$ cat config.mk
export PLATFORM = ihp-sg13g2
export DESIGN_NAME = tag_record_decoder_flat
export DESIGN_NICKNAME = d
export VERILOG_FILES = /design/src/rtl/tag_pkg.sv /design/src/rtl/tag_record_decoder_if.sv /design/src/rtl/tag_fifo.sv /design/src/rtl/tag_record_decoder.sv /design/src/flat_wrapper.sv
export SDC_FILE = /design/constraint.sdc
export NUM_CORES = 1
export LEC_CHECK = 0
export BUFFER_PORTS_ARGS = -buffer_cell sg13g2_buf_1
export CORE_ASPECT_RATIO = 0.75
export CORE_MARGIN = 18
export CORE_UTILIZATION = 65
export CTS_BUF_LIST = sg13g2_buf_8
export CTS_CLUSTER_DIAMETER = 200
export CTS_CLUSTER_SIZE = 8
export DETAILED_ROUTE_END_ITERATION = 10
export PLACE_DENSITY = 0.87
export SLEW_MARGIN = 20
export SYNTH_ARGS = -nofsm -noshare
export SYNTH_HDL_FRONTEND = slang
export SYNTH_SLANG_ARGS = --single-unit
$ cat constraint.sdc
create_clock -name clk -period 10.1 [get_ports clk]
set_input_delay 2.02 -clock clk [delete_from_list [all_inputs] [get_ports clk]]
set_output_delay 2.02 -clock clk [all_outputs]
set_load 0.1 [all_outputs]
$ cat src/rtl/tag_pkg.sv
// Shared record layout and decoded-record type for the tagger record decoder.
package tag_pkg;

  localparam int TS_LSB   = 0;
  localparam int TS_W     = 36;
  localparam int CH_LSB   = 36;
  localparam int CH_W     = 4;
  localparam int TYPE_BIT = 45;
  localparam int WRAP_BIT = 46;
  localparam int REC_W    = 47;

  localparam logic TYPE_STROBE = 1'b0;
  localparam logic TYPE_DELTA  = 1'b1;

  // Everything of a decoded record except the epoch, whose width is a parameter.
  typedef struct packed {
    logic [TS_W-1:0] timer;
    logic [CH_W-1:0] chan;
    logic            rtype;
    logic [CH_W-1:0] changed;
  } dec_fields_t;

  function automatic logic is_bare(input logic rtype, input logic [CH_W-1:0] chan);
    return (rtype == TYPE_STROBE) && (chan == '0);
  endfunction

endpackage

$ cat src/rtl/tag_record_decoder_if.sv
// Record input strobe and decoded-record readout handshake of the tag decoder.
interface tag_record_decoder_if
  import tag_pkg::*;
#(
  parameter int EPOCH_W = 28
);

  logic [REC_W-1:0]        in_data;
  logic                    in_ready;
  logic                    out_valid;
  logic                    out_ack;
  logic [EPOCH_W+TS_W-1:0] out_time;
  logic [CH_W-1:0]         out_chan;
  logic                    out_type;
  logic [CH_W-1:0]         out_changed;

  modport master (
    output in_data, in_ready, out_ack,
    input  out_valid, out_time, out_chan, out_type, out_changed
  );

  modport slave (
    input  in_data, in_ready, out_ack,
    output out_valid, out_time, out_chan, out_type, out_changed
  );

endinterface

$ cat src/rtl/tag_fifo.sv
// Synchronous FIFO with a registered head: a write is visible on the second edge
// after it, and a write is accepted while full only when the head pops that cycle.
module tag_fifo #(
  parameter int W     = 8,
  parameter int DEPTH = 16
) (
  input  logic         clk,
  input  logic         rst,
  input  logic         clear,
  input  logic         wr_en,
  input  logic [W-1:0] wr_data,
  input  logic         rd_en,
  output logic         rd_valid,
  output logic [W-1:0] rd_data,
  output logic         full,
  output logic         empty,
  output logic         wr_drop
);

  localparam int AW = $clog2(DEPTH);
  localparam logic [AW:0] FULL_CNT = (AW+1)'(DEPTH);

  logic [W-1:0]  mem [DEPTH];
  logic [AW-1:0] wr_ptr;
  logic [AW-1:0] rd_ptr;
  logic [AW:0]   s_cnt;
  logic [AW:0]   total;
  logic          pop;
  logic          push;
  logic          load;

  // Occupancy counts the head register as well as the storage behind it.
  assign total   = s_cnt + {{AW{1'b0}}, rd_valid};
  assign full    = (total == FULL_CNT);
  assign empty   = (total == '0);
  assign pop     = rd_valid & rd_en;
  assign push    = wr_en & (~full | pop);
  assign wr_drop = wr_en & full & ~pop;
  assign load    = (s_cnt != '0) & (~rd_valid | pop);

  always_ff @(posedge clk) begin
    if (push && !clear) begin
      mem[wr_ptr] <= wr_data;
    end
  end

  always_ff @(posedge clk or posedge rst) begin
    if (rst) begin
      wr_ptr   <= '0;
      rd_ptr   <= '0;
      s_cnt    <= '0;
      rd_valid <= 1'b0;
      rd_data  <= '0;
    end else if (clear) begin
      wr_ptr   <= '0;
      rd_ptr   <= '0;
      s_cnt    <= '0;
      rd_valid <= 1'b0;
      rd_data  <= '0;
    end else begin
      if (push) begin
        wr_ptr <= wr_ptr + 1'b1;
      end
      if (load) begin
        rd_ptr   <= rd_ptr + 1'b1;
        rd_data  <= mem[rd_ptr];
        rd_valid <= 1'b1;
      end else if (pop) begin
        rd_valid <= 1'b0;
      end
      case ({push, load})
        2'b10:   s_cnt <= s_cnt + 1'b1;
        2'b01:   s_cnt <= s_cnt - 1'b1;
        default: s_cnt <= s_cnt;
      endcase
    end
  end

endmodule

$ cat src/rtl/tag_record_decoder.sv
// Tagger record decoder: validates records, extends the timer with a wrap-counted
// epoch, tracks delta levels and queues decoded records for the readout handshake.
module tag_record_decoder
  import tag_pkg::*;
#(
  parameter int EPOCH_W   = 28,
  parameter int DEPTH     = 16,
  parameter int PASS_WRAP = 0
) (
  input  logic                clk,
  input  logic                reset,
  input  logic                clear,
  tag_record_decoder_if.slave bus,
  output logic                overflow,
  output logic [15:0]         drop_count
);

  localparam int FIELD_W = $bits(dec_fields_t);
  localparam int FIFO_W  = EPOCH_W + FIELD_W;

  logic [TS_W-1:0]    in_timer;
  logic [CH_W-1:0]    in_chan;
  logic               in_type;
  logic               in_wrap;
  logic               keep;
  logic [EPOCH_W-1:0] epoch;
  logic [EPOCH_W-1:0] epoch_nxt;
  logic [CH_W-1:0]    delta_lvl;
  dec_fields_t        dec;

  logic               s1_valid;
  logic [EPOCH_W-1:0] s1_epoch;
  dec_fields_t        s1_fields;

  logic               fifo_wr_en;
  logic               fifo_drop;
  logic               fifo_rd_valid;
  logic [FIFO_W-1:0]  fifo_rd_data;
  dec_fields_t        head_fields;
  logic               unused_full;
  logic               unused_empty;
  logic               unused_bits;

  assign in_timer    = bus.in_data[TS_LSB +: TS_W];
  assign in_chan     = bus.in_data[CH_LSB +: CH_W];
  assign in_type     = bus.in_data[TYPE_BIT];
  assign in_wrap     = bus.in_data[WRAP_BIT];
  assign unused_bits = ^bus.in_data[TYPE_BIT-1:CH_LSB+CH_W];

  // Bare wraps only carry the epoch; a strobe with no channels and no wrap is junk.
  assign keep      = !is_bare(in_type, in_chan) || (in_wrap && (PASS_WRAP != 0));
  assign epoch_nxt = epoch + {{(EPOCH_W-1){1'b0}}, in_wrap};

  always_comb begin
    dec         = '0;
    dec.timer   = in_timer;
    dec.chan    = in_chan;
    dec.rtype   = in_type;
    if (in_type == TYPE_DELTA) begin
      dec.changed = in_chan ^ delta_lvl;
    end
  end

  // Epoch and delta level advance even for records later dropped on overflow.
  always_ff @(posedge clk or posedge reset) begin
    if (reset) begin
      epoch     <= '0;
      delta_lvl <= '0;
      s1_valid  <= 1'b0;
      s1_epoch  <= '0;
      s1_fields <= '0;
    end else if (clear) begin
      epoch     <= '0;
      delta_lvl <= '0;
      s1_valid  <= 1'b0;
      s1_epoch  <= '0;
      s1_fields <= '0;
    end else begin
      s1_valid <= bus.in_ready & keep;
      if (bus.in_ready) begin
        epoch     <= epoch_nxt;
        s1_epoch  <= epoch_nxt;
        s1_fields <= dec;
        if (in_type == TYPE_DELTA) begin
          delta_lvl <= in_chan;
        end
      end
    end
  end

  assign fifo_wr_en = s1_valid & ~clear;

  tag_fifo #(
    .W     (FIFO_W),
    .DEPTH (DEPTH)
  ) u_fifo (
    .clk      (clk),
    .rst      (reset),
    .clear    (clear),
    .wr_en    (fifo_wr_en),
    .wr_data  ({s1_epoch, s1_fields}),
    .rd_en    (bus.out_ack),
    .rd_valid (fifo_rd_valid),
    .rd_data  (fifo_rd_data),
    .full     (unused_full),
    .empty    (unused_empty),
    .wr_drop  (fifo_drop)
  );

  always_ff @(posedge clk or posedge reset) begin
    if (reset) begin
      overflow   <= 1'b0;
      drop_count <= '0;
    end else if (fifo_drop) begin
      overflow <= 1'b1;
      if (drop_count != 16'hFFFF) begin
        drop_count <= drop_count + 16'd1;
      end
    end
  end

  assign head_fields     = dec_fields_t'(fifo_rd_data[FIELD_W-1:0]);
  assign bus.out_valid   = fifo_rd_valid;
  assign bus.out_time    = {fifo_rd_data[FIFO_W-1 -: EPOCH_W], head_fields.timer};
  assign bus.out_chan    = head_fields.chan;
  assign bus.out_type    = head_fields.rtype;
  assign bus.out_changed = head_fields.changed;

endmodule

$ cat src/flat_wrapper.sv
// flat-port wrapper written by rule: the top's interface ports become plain ports
module tag_record_decoder_flat import tag_pkg::*;
#(
  parameter int EPOCH_W   = 28,
  parameter int DEPTH     = 16,
  parameter int PASS_WRAP = 0
)
  (clk, reset, clear, overflow, drop_count, bus_in_data, bus_in_ready, bus_out_ack, bus_out_valid, bus_out_time, bus_out_chan, bus_out_type, bus_out_changed);
  tag_record_decoder_if #(.EPOCH_W(EPOCH_W)) bus_i ();
  input  logic clk;
  input  logic reset;
  input  logic clear;
  output logic overflow;
  output logic [15:0] drop_count;
  input wire logic [$bits(bus_i.in_data)-1:0] bus_in_data;
  input wire logic [$bits(bus_i.in_ready)-1:0] bus_in_ready;
  input wire logic [$bits(bus_i.out_ack)-1:0] bus_out_ack;
  output wire logic [$bits(bus_i.out_valid)-1:0] bus_out_valid;
  output wire logic [$bits(bus_i.out_time)-1:0] bus_out_time;
  output wire logic [$bits(bus_i.out_chan)-1:0] bus_out_chan;
  output wire logic [$bits(bus_i.out_type)-1:0] bus_out_type;
  output wire logic [$bits(bus_i.out_changed)-1:0] bus_out_changed;
  assign bus_i.in_data = bus_in_data;
  assign bus_i.in_ready = bus_in_ready;
  assign bus_i.out_ack = bus_out_ack;
  assign bus_out_valid = bus_i.out_valid;
  assign bus_out_time = bus_i.out_time;
  assign bus_out_chan = bus_i.out_chan;
  assign bus_out_type = bus_i.out_type;
  assign bus_out_changed = bus_i.out_changed;
  tag_record_decoder #(.EPOCH_W(EPOCH_W), .DEPTH(DEPTH), .PASS_WRAP(PASS_WRAP)) u_core (.clk(clk), .reset(reset), .clear(clear), .bus(bus_i), .overflow(overflow), .drop_count(drop_count));
endmodule
== After elaboration in Yosys (flattened, before gate mapping) ==
Memory sizes are Yosys's and may differ from the RTL's.
Index checks and enable logic that the tools add are counted.
Widths: inputs -> output; s select.
Word-level totals
  register bits: 182
  bits in writable memories: 1168
  output and inout bits: 91
  memories kept: 1
Cells by class
  add/sub/neg operators: 7
  equality and inequality tests: 4
  muxes and demuxes: 22
  bitwise operators: 15
  reduce and logical (&&, ||, !) cells: 14
Memories
  u_core.u_fifo.mem: depth 16, bits a word 73, rd ports 1, clocked after Yosys merged registers in 0, write ports 1, RTL line tag_fifo.sv:23  | logic [W-1:0] mem [DEPTH];
Operator list (number)
  $mux 73: 2
  $mux 45: 2
  $mux 28: 2
  $mux 4: 8
  $add 28x1->28: 1
  $add 16x1->16 const B: 1
  $ne 16x16->1 const B: 1
  $pmux 5 s2: 1
  $add 4x1->4 const B: 2
  $reduce_bool 2->1: 4
  $and 1x1->1: 7
  $mux 1: 6
  $reduce_bool 3->1: 2
  $add 5x1->5: 1
  $add 5x1->5 const B: 1
  $eq 5x5->1 const B: 1
  $mux 5: 1
  $not 1->1: 5
  $reduce_bool 5->1: 1
  $sub 5x1->5 const B: 1
  $logic_not 4->1: 1
  $reduce_and 2->1: 2
  $xor 4x4->4: 1
  $eq 2x1->1 const B: 1
  other kinds (4): 7

== Logic depth before layout (Yosys ltp) ==
Gate-level depths: netlist of run 1.
  depth after elaboration: 8
  gate-level depth with buffers: 11

== Cells and area by module ==
A second synthesis of run 1 with hierarchy kept.
Second synthesis, totals
  cells, all modules: 4087
  area, all modules: 113988.3 um^2
By module, submodules not included
  tag_fifo: times used 1, cells an instance 3640, area an instance 106037.8 um^2, sequential area each 61480.9 um^2
  tag_record_decoder: times used 1, cells an instance 447, area an instance 7950.5 um^2, sequential area each 4653.9 um^2

== Worst setup path after synthesis of run 1 ==
OpenSTA, ideal clock, no wires.
  kind: input -> register
  from: input port clear
  to: memory u_core.u_fifo.mem[7][63] (netlist name)
  setup time: 118 ps
  arrival time: 3087 ps
  data required time: 9982 ps
  setup slack: 6896 ps
  cell stages on the path: 11
  path buffers: 6
  cell sequence: buf_4 -> nand2b_1 -> buf_4 -> a21oi_2 -> nand4_1 -> buf_8 -> or2_1 -> buf_2 -> buf_8 -> buf_8 -> mux2_1
On the way
  word-level cells in the longest chain between the ends: 6
  elaborated cells on any way between the ends: 7
Ends and longest elaborated chain
  start, declared: RTL line flat_wrapper.sv:12  | input logic clear;
  $not 1->1: RTL line tag_record_decoder.sv:91  | assign fifo_wr_en = s1_valid & ~clear;
  $and 1x1->1: RTL line tag_record_decoder.sv:91
  $and 1x1->1: RTL line tag_fifo.sv:37  | assign push = wr_en & (~full | pop);
  $logic_and 1x1->1 (*): RTL line tag_fifo.sv:42  | if (push && !clear) begin
  $mux 1 (*): RTL line tag_fifo.sv:42
  $mux 1 (not written as such) (*): RTL line tag_fifo.sv:43  | mem[wr_ptr] <= wr_data;
  end, declared: RTL line tag_fifo.sv:23
Every way passes the cells marked *; elsewhere a longest branch is shown, timed or not.

== Worst setup path in the final report of run 1 ==
  from: input port bus_out_ack
  to: memory u_core.u_fifo.mem[1][41] (netlist name)
On the way
  word-level cells in the longest chain between the ends: 6
Ends and longest elaborated chain
  start, declared: RTL line flat_wrapper.sv:17  | input wire logic [$bits(bus_i.out_ack)-1:0] bus_out_ack;
  $and 1x1->1: RTL line tag_fifo.sv:36  | assign pop = rd_valid & rd_en;
  $or 1x1->1: RTL line tag_fifo.sv:37
  $and 1x1->1: RTL line tag_fifo.sv:37
  $logic_and 1x1->1: RTL line tag_fifo.sv:42
  $mux 1: RTL line tag_fifo.sv:42
  $mux 1 (not written as such): RTL line tag_fifo.sv:43
Every way passes these cells.

==> results of run 1 <==
state kept, by name (all words and copies together) (netlist names):
name / count
u_core.u_fifo.mem: 1168
u_core.u_fifo.rd_data: 73
u_core.s1_fields: 45
u_core.epoch: 28
u_core.drop_count: 16
u_core.u_fifo.s_cnt: 5
u_core.delta_lvl: 4
u_core.u_fifo.rd_ptr: 4
u_core.u_fifo.wr_ptr: 4
u_core.overflow: 1
u_core.s1_valid: 1
u_core.u_fifo.rd_valid: 1
synth_stat cells:
library cell | n | area share
nor3_1 | 10 | 0.00080
nand3_1 | 25 | 0.0020
a22oi_1 | 78 | 0.0075
o21ai_1 | 10 | 0.00080
buf_4 | 17 | 0.0022
nor2_2 | 3 | 0.00029
nand2_2 | 1 | 0.000097
nand4_1 | 21 | 0.0020
mux4_1 | 290 | 0.098
nor2_1 | 59 | 0.0038
a221oi_1 | 4 | 0.00051
inv_1 | 12 | 0.00058
or2_1 | 5 | 0.00040
xor2_1 | 34 | 0.0044
and3_1 | 4 | 0.00045
nor4_2 | 5 | 0.00097
nor2b_1 | 9 | 0.00072
nor4_1 | 6 | 0.00058
buf_8 | 99 | 0.021
nor3_2 | 7 | 0.0010
or4_1 | 1 | 0.00013
dfrbpq_1 | 1350 | 0.59
and4_1 | 3 | 0.00039
xnor2_1 | 17 | 0.0022
a21o_1 | 2 | 0.00023
nand2b_1 | 13 | 0.0010
nand3b_1 | 1 | 0.00011
and2_1 | 7 | 0.00056
buf_2 | 86 | 0.0069
a21oi_2 | 2 | 0.00026
buf_16 | 12 | 0.0048
tiehi | 1 | 0.000064
a21oi_1 | 56 | 0.0045
mux2_1 | 1315 | 0.21
buf_1 | 245 | 0.016
nand2_1 | 256 | 0.016
or3_1 | 4 | 0.00045
cell usage in the layout, fill, tap and decap left out, types with 7 or more instances in the layout:
master / n
a21oi_1: 56
a22oi_1: 78
and2_1: 7
buf_1: 679
buf_8: 227
dfrbpq_1: 1350
inv_1: 12
mux2_1: 1315
mux4_1: 290
nand2_1: 256
nand2b_1: 13
nand3_1: 25
nand4_1: 21
nor2_1: 59
nor2b_1: 9
nor3_1: 10
nor3_2: 7
o21ai_1: 10
tiehi: 1168
xnor2_1: 17
xor2_1: 34
report_power, final:
| group | internal, mW | switching [mW] |
|---|---|---|
| combinational | 0.843 | 0.665 |
| sequential | 7.39 | 0.0537 |
| clock | 1.66 | 1.32 |
| total | 9.88 | 2.04 |
metal layers:
layer | GRT usage | vias up | routed length, microns
Metal1 | - | 18210 | -
Metal2 | 0.2858 | 16590 | 102700
Metal3 | 0.2020 | 487 | 89390
Metal4 | 0.001559 | 5 | 3517
Metal5 | 0 | - | 56
cell families after synthesis:
logic type	count (synthesis)	share of synthesized area
AND/OR/NAND/NOR	440	0.03233
AO/OA/AOI/OAI	152	0.01381
multiplexers	1605	0.3096
XOR/XNOR	51	0.006566
buffers and inverters	471	0.05100
other	1	0.00006437
flip-flops	1350	0.5866
cell type report:
cell class,instances,share of cell area
clock buffers,227,0.04255
repair buffers,679,0.03917
inverters,12,0.0005191
clock inverters,1,0.00005768
flip-flops and latches,1350,0.5256
multi-input cells,2248,0.3247
tie cells,1168,0.06737
through the flow:
| step | utilization | total power, mW |
|---|---|---|
| 2_1_floorplan | - | 8.782 |
| 3_3_place_gp | 0.6982 | 8.991 |
| 3_5_place_dp | 0.6982 | 9.011 |
| 4_1_cts | 0.7292 | 11.92 |
| 5_1_grt | 0.7292 | 12.19 |
| 6_report | 0.7292 | 11.93 |
how the worst max path moves through the flow:
stage,start,endpoint,slack (ns),depth (start not counted)
final,bus_out_ack,u_core.u_fifo.mem[1][41],5.27,12
after global routing,bus_out_ack,u_core.u_fifo.mem[1][34],5.05,12
after CTS,bus_out_ack,u_core.u_fifo.mem[1][41],5.24,12
after detailed placement,bus_out_ack,u_core.u_fifo.mem[1][32],4.69,12
after global placement,bus_out_ack,u_core.u_fifo.mem[1][38],4.78,12
after floorplan,reset,u_core.delta_lvl[0],4.78,1
worst max-delay path: stages:
cell and delay [ns]:
buf_1 0.08, nand2b_1 0.12, or3_1 0.15, buf_1 0.24
nand2_2 0.20, nor4_2 0.58, buf_1 0.35, buf_1 0.28
buf_1 0.27, buf_1 0.34, buf_1 0.33, mux2_1 0.22
==> flow_summary_export.csv, run 1 <==
group,metric,value,unit
status,status,"complete, but fails checks",
status,failed_checks,"fanout limit",
floorplan,dieArea,205100,sq um
run,maxCapViolations,0,
cells_and_area,antenna_cells,0,
clock_tree,post-cts-setup-buffers,0,
critical_path,cp-start-kind,"primary input",
cells_and_area,fill_cells,6484,
clock_tree,cts_made_buffers,218,
timing,worst_slew_pin_slew,0.9297,ns
synth,synthCells,4070,
floorplan,core_area,172500,sq um
global_route,grt.total_usage,0.1206,
timing,rsz0062_at_grt,"false",
critical_path,r2r-start,"u_core.u_fifo.rd_ptr[0]",
critical_path,r2r_cells,12,
clock_tree,cts-root-buf,"buf_8",
clock_tree,cts_max_level,5,
routing,drt-vias-per-instance,6.208,
global_route,grt_pass1_wl,294500,microns
routing,drc,0,
synth,ys_seq_area_frac,0.5866,
clock_tree,path_clk_slew,0.03,ns
cells_and_area,drive_gt1_frac,0.04327,
global_route,grt_pass1_vias,38540,
timing,drv_fanout,1,
timing,tns,0,ns
cells_and_area,area_delta_synth_final,11.60,%
worst_hold_path,min_to,"u_core.u_fifo.rd_data[37]",
timing,max_slew_margin,0.6292,
routing,antenna_left,0,
timing,fin_ws,5.268,ns
cells_and_area,finalNonFillerCells,5685,
routing,drt_pass1_iterations,7,
synth,synth-seq-cells,1350,
global_route,grt_overflow_total,0,
cells_and_area,fin_area,125800,sq um
clock_tree,clock_path_buffers,4,
floorplan,initial_utilization,0.6535,
power,cellPowerDensity,94.81,nW/um^2
clock_tree,cts_resized,0,
synth,ys_warn_count,1,
clock_tree,cts_tree,"done",
routing,wirelength,195600,microns
timing,fmax,206.9,MHz
cells_and_area,final_nets,5729,
critical_path,path_max_fanout,8,
cells_and_area,multi_input_area,40850,sq um
timing,setup_violations,0,
global_route,grt_max_degree,17,
critical_path,crit_path_end_kind,"flop",
synth,syn_avg_cell_area,27.70,sq um
global_route,antenna_found_initial,1,
timing,drv_slew,0,
place,gp_congestion,0.4774,
critical_path,rr_endpoint,"u_core.u_fifo.rd_data[40]",
timing,skew,0.02128,ns
clock_tree,clk_latency,0.48,ns
place,dpl_cell_area,120500,sq um
critical_path,r2r_slack,6.21,ns
timing,hold_slack,0.2758,ns
timing,hold_viol_final,0,
floorplan,fp-row-count,95,
place,dpl.cell_count,5457,
place,io_buffers,137,
power,vdd_drop_max,0.001588,V
critical_path,path_class,"in -> reg",
worst_hold_path,hold_depth,2,
synth,synth.distinct_cells,37,
clock_tree,cts_hold_buffers,0,
cells_and_area,seqCellArea,66130,sq um
power,power_leakage,3749,nW
floorplan,fp.dieH,396.7,microns
routing,vias,35300,
place,dp_slack,4.688,ns
timing,fin_crit_sh,0.4784,
synth,syn-cell-area,112700,sq um
worst_hold_path,hold_path.class,"reg -> reg",
place,hpwl,145700,microns
routing,wire_per_inst,34.41,microns
routing,drtIter0Drc,1690,
timing,layout_min_cycle_time,4.832,ns
floorplan,io_pins,143,
critical_path,arrival,5.19,ns
floorplan,tapCellCount,0,
critical_path,critPathRequiredTime,10.45,ns
floorplan,fp.dieW,516.9,microns
worst_hold_path,min-delay-start,"u_core.u_fifo.rd_data[37]",
clock_tree,cts_sinks,1350,
Power figures use the tool's default switching activity.
==> run 2: changes to the inputs <==
--- a/config.mk
+++ b/config.mk
@@ -8,12 +8,12 @@
 export BUFFER_PORTS_ARGS = -buffer_cell sg13g2_buf_1
 export CORE_ASPECT_RATIO = 0.75
 export CORE_MARGIN = 18
-export CORE_UTILIZATION = 65
+export CORE_UTILIZATION = 56
 export CTS_BUF_LIST = sg13g2_buf_8
 export CTS_CLUSTER_DIAMETER = 200
 export CTS_CLUSTER_SIZE = 8
 export DETAILED_ROUTE_END_ITERATION = 10
-export PLACE_DENSITY = 0.87
+export PLACE_DENSITY = 0.79
 export SLEW_MARGIN = 20
 export SYNTH_ARGS = -nofsm -noshare
 export SYNTH_HDL_FRONTEND = slang
==> constraint.sdc (replaced) <==
create_clock -name clk -period 4.25 [get_ports clk]
set_input_delay 0.85 -clock clk [delete_from_list [all_inputs] [get_ports clk]]
set_output_delay 0.85 -clock clk [all_outputs]
set_load 0.1 [all_outputs]
==> flow_summary_export.csv, run 2 (same netlist as run 1, synthesis figures left out) <==
group,metric,value,unit
timing,tns,0,ns
global_route,grt.total_usage,0.1080,
cells_and_area,layout_top_registers,"u_core.u_fifo.mem (1168), u_core.u_fifo.rd_data (73), u_core.s1_fields (45)",
timing,worst_slew_pin_slew,1.051,ns
global_route,grt_pass1_wl,298700,microns
routing,drc,0,
critical_path,critPathRequiredTime,4.62,ns
cells_and_area,largest_reg_flops,1168,
status,failed_checks,"fanout limit",
global_route,grt_overflow_total,0,
status,status,"complete, but fails checks",
timing,fin_ws,1.448,ns
cells_and_area,final_util,0.6336,
floorplan,tapCellCount,0,
timing,fin_crit_sh,0.6592,
floorplan,fp-row-count,102,
global_route,grt_pass1_vias,38460,
place,gp_congestion,0.4805,
cells_and_area,layout_commonest_cell,"dfrbpq_1",
cells_and_area,finalNonFillerCells,5729,
timing,hold_viol_final,0,
clock_tree,cts_hold_buffers,0,
timing,drv_fanout,1,
timing,max_slew_margin,0.5809,
place,dpl.cell_count,5501,
timing,fmax,356.9,MHz
clock_tree,cts_tree,"done",
place,io_buffers,137,
floorplan,initial_utilization,0.5651,
timing,layout_min_cycle_time,2.802,ns
worst_hold_path,hold_path.class,"reg -> reg",
routing,wirelength,199900,microns
power,vdd_drop_max,0.007352,V
timing,setup_violations,0,
cells_and_area,fin_area,126400,sq um
clock_tree,post-cts-setup-buffers,0,
place,hpwl,146600,microns
cells_and_area,drive_gt1_frac,0.05638,
floorplan,fp.dieW,554.1,microns
routing,antenna_left,0,
clock_tree,cts_resized,0,
floorplan,dieArea,235300,sq um
floorplan,core_area,199500,sq um
timing,skew,0.02600,ns
clock_tree,path_clk_slew,0.03,ns
power,fin_total_pwr,28.43,mW
critical_path,cp-start-kind,"primary input",
power,power_leakage,5354,nW
timing,rsz0062_at_grt,"false",
routing,drtIter0Drc,1446,
clock_tree,clk_latency,0.49,ns
clock_tree,cts-root-buf,"buf_8",
power,cellPowerDensity,224.9,nW/um^2
cells_and_area,area_delta_synth_final,12.12,%
timing,drv_slew,0,
cells_and_area,regMostFlops,"u_core.u_fifo.mem",
critical_path,path_class,"in -> reg",
routing,drt_pass1_iterations,5,
run,maxCapViolations,0,
clock_tree,cts_max_level,5,
routing,wire_per_inst,34.89,microns
critical_path,path_max_fanout,8,
place,dp_slack,0.9064,ns
critical_path,arrival,3.17,ns
cells_and_area,final_nets,5773,
floorplan,io_pins,143,
clock_tree,cts_sinks,1350,
clock_tree,cts_made_buffers,218,
timing,hold_slack,0.2770,ns
cells_and_area,layout_common_cells,"dfrbpq_1, mux2_1, tiehi",
floorplan,fp.dieH,424.6,microns
clock_tree,clock_path_buffers,4,
global_route,grt_max_degree,17,
cells_and_area,antenna_cells,0,
place,dpl_cell_area,121100,sq um
routing,drt-vias-per-instance,6.112,
critical_path,crit_path_end_kind,"flop",
global_route,antenna_found_initial,0,
routing,vias,35010,
==> run 2: routing by layer <==
metal | part of all wire | vias up | routed length (microns) | GRT usage
Metal5 | 0.0013 | - | 260 | 0
Metal4 | 0.011 | 4 | 2215 | 0.0006508
Metal3 | 0.48 | 350 | 96090 | 0.1906
Metal2 | 0.51 | 16390 | 101300 | 0.2451
Metal1 | - | 18270 | - | -
==> run 2: power by group <==
part | internal, mW | switching [mW]
sequential | 17.5 | 0.128
combinational | 2.02 | 1.62
clock | 3.94 | 3.17
total | 23.5 | 4.92
==> run 2: layout make-up <==
class | count | area [sq um]
fill | 8874 | 73090
sequential | 1350 | 66130
multi-input combinational | 2248 | 40850
tie | 1168 | 8477
timing repair buffer | 723 | 5518
clock buffer | 227 | 5354
inverter | 12 | 65.32
clock inverter | 1 | 7.258
==> run 2: path summary, 6_finish.rpt <==
check                                       endpoint  cells past startpoint                      start  slack, ns
max                        u_core.u_fifo.mem[12][12]                      8                      clear       1.45
max reg2reg                u_core.u_fifo.mem[14][33]                      8     u_core.u_fifo.s_cnt[3]       1.48
min in group asynchronous    u_core.u_fifo.wr_ptr[2]                      3                      reset       1.05
min                        u_core.u_fifo.rd_data[51]                      2  u_core.u_fifo.rd_data[51]       0.28
max in group asynchronous        u_core.delta_lvl[0]                      6                      reset       2.38
min reg2reg                u_core.u_fifo.rd_data[51]                      2  u_core.u_fifo.rd_data[51]       0.28
==> run 2: critical path: stages <==
cell and delay [ns]:
buf_1 0.15, buf_1 0.18, nor2b_1 0.31, nand2_1 0.24, nor3_2 0.62, buf_2 0.33, buf_1 0.27, mux2_1 0.22
==> run 3: changes to the inputs <==
--- a/config.mk
+++ b/config.mk
@@ -5,15 +5,16 @@
 export SDC_FILE = /design/constraint.sdc
 export NUM_CORES = 1
 export LEC_CHECK = 0
+export ABC_AREA = 1
 export BUFFER_PORTS_ARGS = -buffer_cell sg13g2_buf_1
 export CORE_ASPECT_RATIO = 0.75
 export CORE_MARGIN = 18
-export CORE_UTILIZATION = 56
+export CORE_UTILIZATION = 62
 export CTS_BUF_LIST = sg13g2_buf_8
 export CTS_CLUSTER_DIAMETER = 200
 export CTS_CLUSTER_SIZE = 8
 export DETAILED_ROUTE_END_ITERATION = 10
-export PLACE_DENSITY = 0.79
+export PLACE_DENSITY = 0.83
 export SLEW_MARGIN = 20
 export SYNTH_ARGS = -nofsm -noshare
 export SYNTH_HDL_FRONTEND = slang
==> constraint.sdc (replaced) <==
create_clock -name clk -period 2.9 [get_ports clk]
set_input_delay 0.58 -clock clk [delete_from_list [all_inputs] [get_ports clk]]
set_output_delay 0.58 -clock clk [all_outputs]
set_load 0.1 [all_outputs]
==> flow_summary_export.csv, run 3 <==
group,metric,value,unit
status,status,"complete, but fails checks",
status,failed_checks,"fanout limit",
timing,fin_crit_sh,0.8869,
place,gp_congestion,0.4604,
synth,ys_warn_count,1,
place,hpwl,187300,microns
cells_and_area,final_nets,8790,
synth,ys.flop_type,"dfrbpq_1",
global_route,grt_pass1_wl,377100,microns
clock_tree,cts_sinks,1350,
routing,drc,0,
global_route,grt.total_usage,0.1444,
floorplan,dieArea,215300,sq um
clock_tree,cts_resized,0,
critical_path,r2r_cells,10,
synth,syn_avg_cell_area,16.64,sq um
power,cellPowerDensity,351.2,nW/um^2
synth,synth_top_area_frac,0.5832,
synth,yosys-top-cells-area,"dfrbpq_1, o21ai_1, nand2_1, nand3_1, nand2b_1",
critical_path,cp-start-kind,"flop",
synth,post_synth_xor_area_fraction,0.002560,
routing,drt-vias-per-instance,6.138,
synth,synth-seq-cells,1350,
synth,muxShareOfSynthArea,0.0003200,
clock_tree,cts_made_buffers,218,
power,power_leakage,3859,nW
synth,synth_simple_gate_area_share,0.2165,
clock_tree,cts-root-buf,"buf_8",
clock_tree,cts_tree,"done",
cells_and_area,area_delta_synth_final,14.79,%
timing,max_slew_margin,0.6134,
routing,vias,53690,
cells_and_area,layout_common_cells,"nand2_1, dfrbpq_1, o21ai_1",
clock_tree,clock_path_buffers,4,
clock_tree,cts_max_level,5,
timing,fmax,388.8,MHz
clock_tree,cts_hold_buffers,0,
cells_and_area,layout_commonest_cell,"nand2_1",
cells_and_area,final_util,0.7195,
cells_and_area,fill_cells,8127,
floorplan,fp.dieH,406.4,microns
timing,hold_slack,0.2502,ns
power,vdd_drop_max,0.01248,V
run,maxCapViolations,0,
cells_and_area,fin_area,130200,sq um
cells_and_area,regMostFlops,"u_core.u_fifo.mem",
global_route,antenna_found_initial,1,
routing,drtIter0Drc,3562,
cells_and_area,layout_top_registers,"u_core.u_fifo.mem (1168), u_core.u_fifo.rd_data (73), u_core.s1_fields (45)",
place,dpl_cell_area,124800,sq um
clock_tree,clk_latency,0.49,ns
critical_path,critPathRequiredTime,3.24,ns
synth,synth.distinct_cells,36,
place,io_buffers,137,
routing,wirelength,247900,microns
synth,synth_compound_area_frac,0.1377,
critical_path,crit_path_end_kind,"flop",
synth,yosysMostFrequentCell,"nand2_1",
worst_hold_path,hold_depth,3,
global_route,grt_overflow_total,0,
floorplan,tapCellCount,0,
timing,worst_slew_pin_slew,0.9693,ns
cells_and_area,drive_gt1_frac,0.04208,
cells_and_area,largest_reg_flops,1168,
power,fin_total_pwr,45.72,mW
floorplan,fp.dieW,529.8,microns
floorplan,core_area,180900,sq um
routing,antenna_left,0,
synth,ys_seq_area_frac,0.5832,
global_route,grt_max_degree,17,
timing,hold_viol_final,0,
floorplan,initial_utilization,0.6268,
synth,syn-cell-area,113400,sq um
floorplan,fp-row-count,97,
timing,skew,0.02940,ns
routing,drt_pass1_iterations,5,
critical_path,path_max_fanout,8,
timing,drv_fanout,2,
timing,layout_min_cycle_time,2.572,ns
synth,synthTopCellsByCount,"nand2_1, dfrbpq_1, o21ai_1",
synth,synth_comb_area_leader,"simple AND/OR/NAND/NOR gates",
clock_tree,post-cts-setup-buffers,0,
timing,tns,0,ns
global_route,grt_pass1_vias,52550,
routing,wire_per_inst,28.35,microns
timing,setup_violations,0,
timing,rsz0062_at_grt,"false",
synth,synthCells,6816,
worst_hold_path,hold_path.class,"in -> reg",
clock_tree,path_clk_slew,0.03,ns
critical_path,arrival,2.92,ns
critical_path,path_class,"reg -> reg",
timing,drv_slew,0,
floorplan,io_pins,143,
synth,synth_area_leader_cell,"dfrbpq_1",
-- run 3: worst paths after layout --
path | from | endpoint | slack (ns)
max | u_core.u_fifo.rd_ptr[1] | u_core.u_fifo.rd_data[3] | 0.33
min | bus_in_data[0] | u_core.s1_fields[9] | 0.25
max reg2reg | u_core.u_fifo.rd_ptr[1] | u_core.u_fifo.rd_data[3] | 0.33
min reg2reg | u_core.u_fifo.mem[4][17] | u_core.u_fifo.mem[4][17] | 0.29
max in group asynchronous | reset | u_core.drop_count[13] | 1.61
min in group asynchronous | reset | u_core.u_fifo.rd_data[51] | 0.54
-- run 3: cell type report --
type                            instances  area (sq um)  area share
Tie cell                             1168          8477     0.06512
Timing Repair Buffer                 1164          9045     0.06948
Clock inverter                          1         7.258  0.00005575
Clock buffer                          227          5354     0.04113
Sequential cell                      1350         66130      0.5081
Inverter                              116         656.8    0.005046
Multi-Input combinational cell       4720         40490      0.3111
Antenna cell                            1         5.443  0.00004182
-- run 3: logic make-up after synthesis --
| family | count (synthesis) |
|---|---|
| other cells | 1 |
| flops | 1350 |
| mux | 2 |
| buf+inv | 745 |
| xor+xnor | 20 |
| simple gates | 3003 |
| compound gates | 1695 |
-- run 3: metrics by stage --
step | setup slack [ns] | instances
CTS | 0.3524 | 8746
detailed placement | 0.1503 | 8518
global placement | 0.2026 | 8517
floorplan | 0.5409 | 7983
global route | 0.1599 | 8746
finish | 0.3280 | 8747
-- run 3: routing by layer --
metal | vias up | global-route usage | routed length [microns]
Metal1 | 26600 | - | -
Metal2 | 24880 | 0.3460 | 121700
Metal5 | - | 0 | 277
Metal4 | 43 | 0.007415 | 15470
Metal3 | 2166 | 0.2350 | 110500
-- run 3: report_power, final --
| part | switching, mW | internal, mW |
|---|---|---|
| combinational | 6.34 | 2.51 |
| clock | 4.70 | 5.77 |
| sequential | 0.257 | 26.1 |
| total | 11.3 | 34.4 |
-- run 3: worst max-delay path, cell delays in order (launching register included) --
cell and delay [ns]:
dfrbpq_1 0.29, inv_1 0.21, nor2_1 0.78, buf_8 0.27
buf_4 0.11, buf_1 0.18, a22oi_1 0.14, nand3_1 0.06
nand3_1 0.07, and2_1 0.17, o21ai_1 0.14
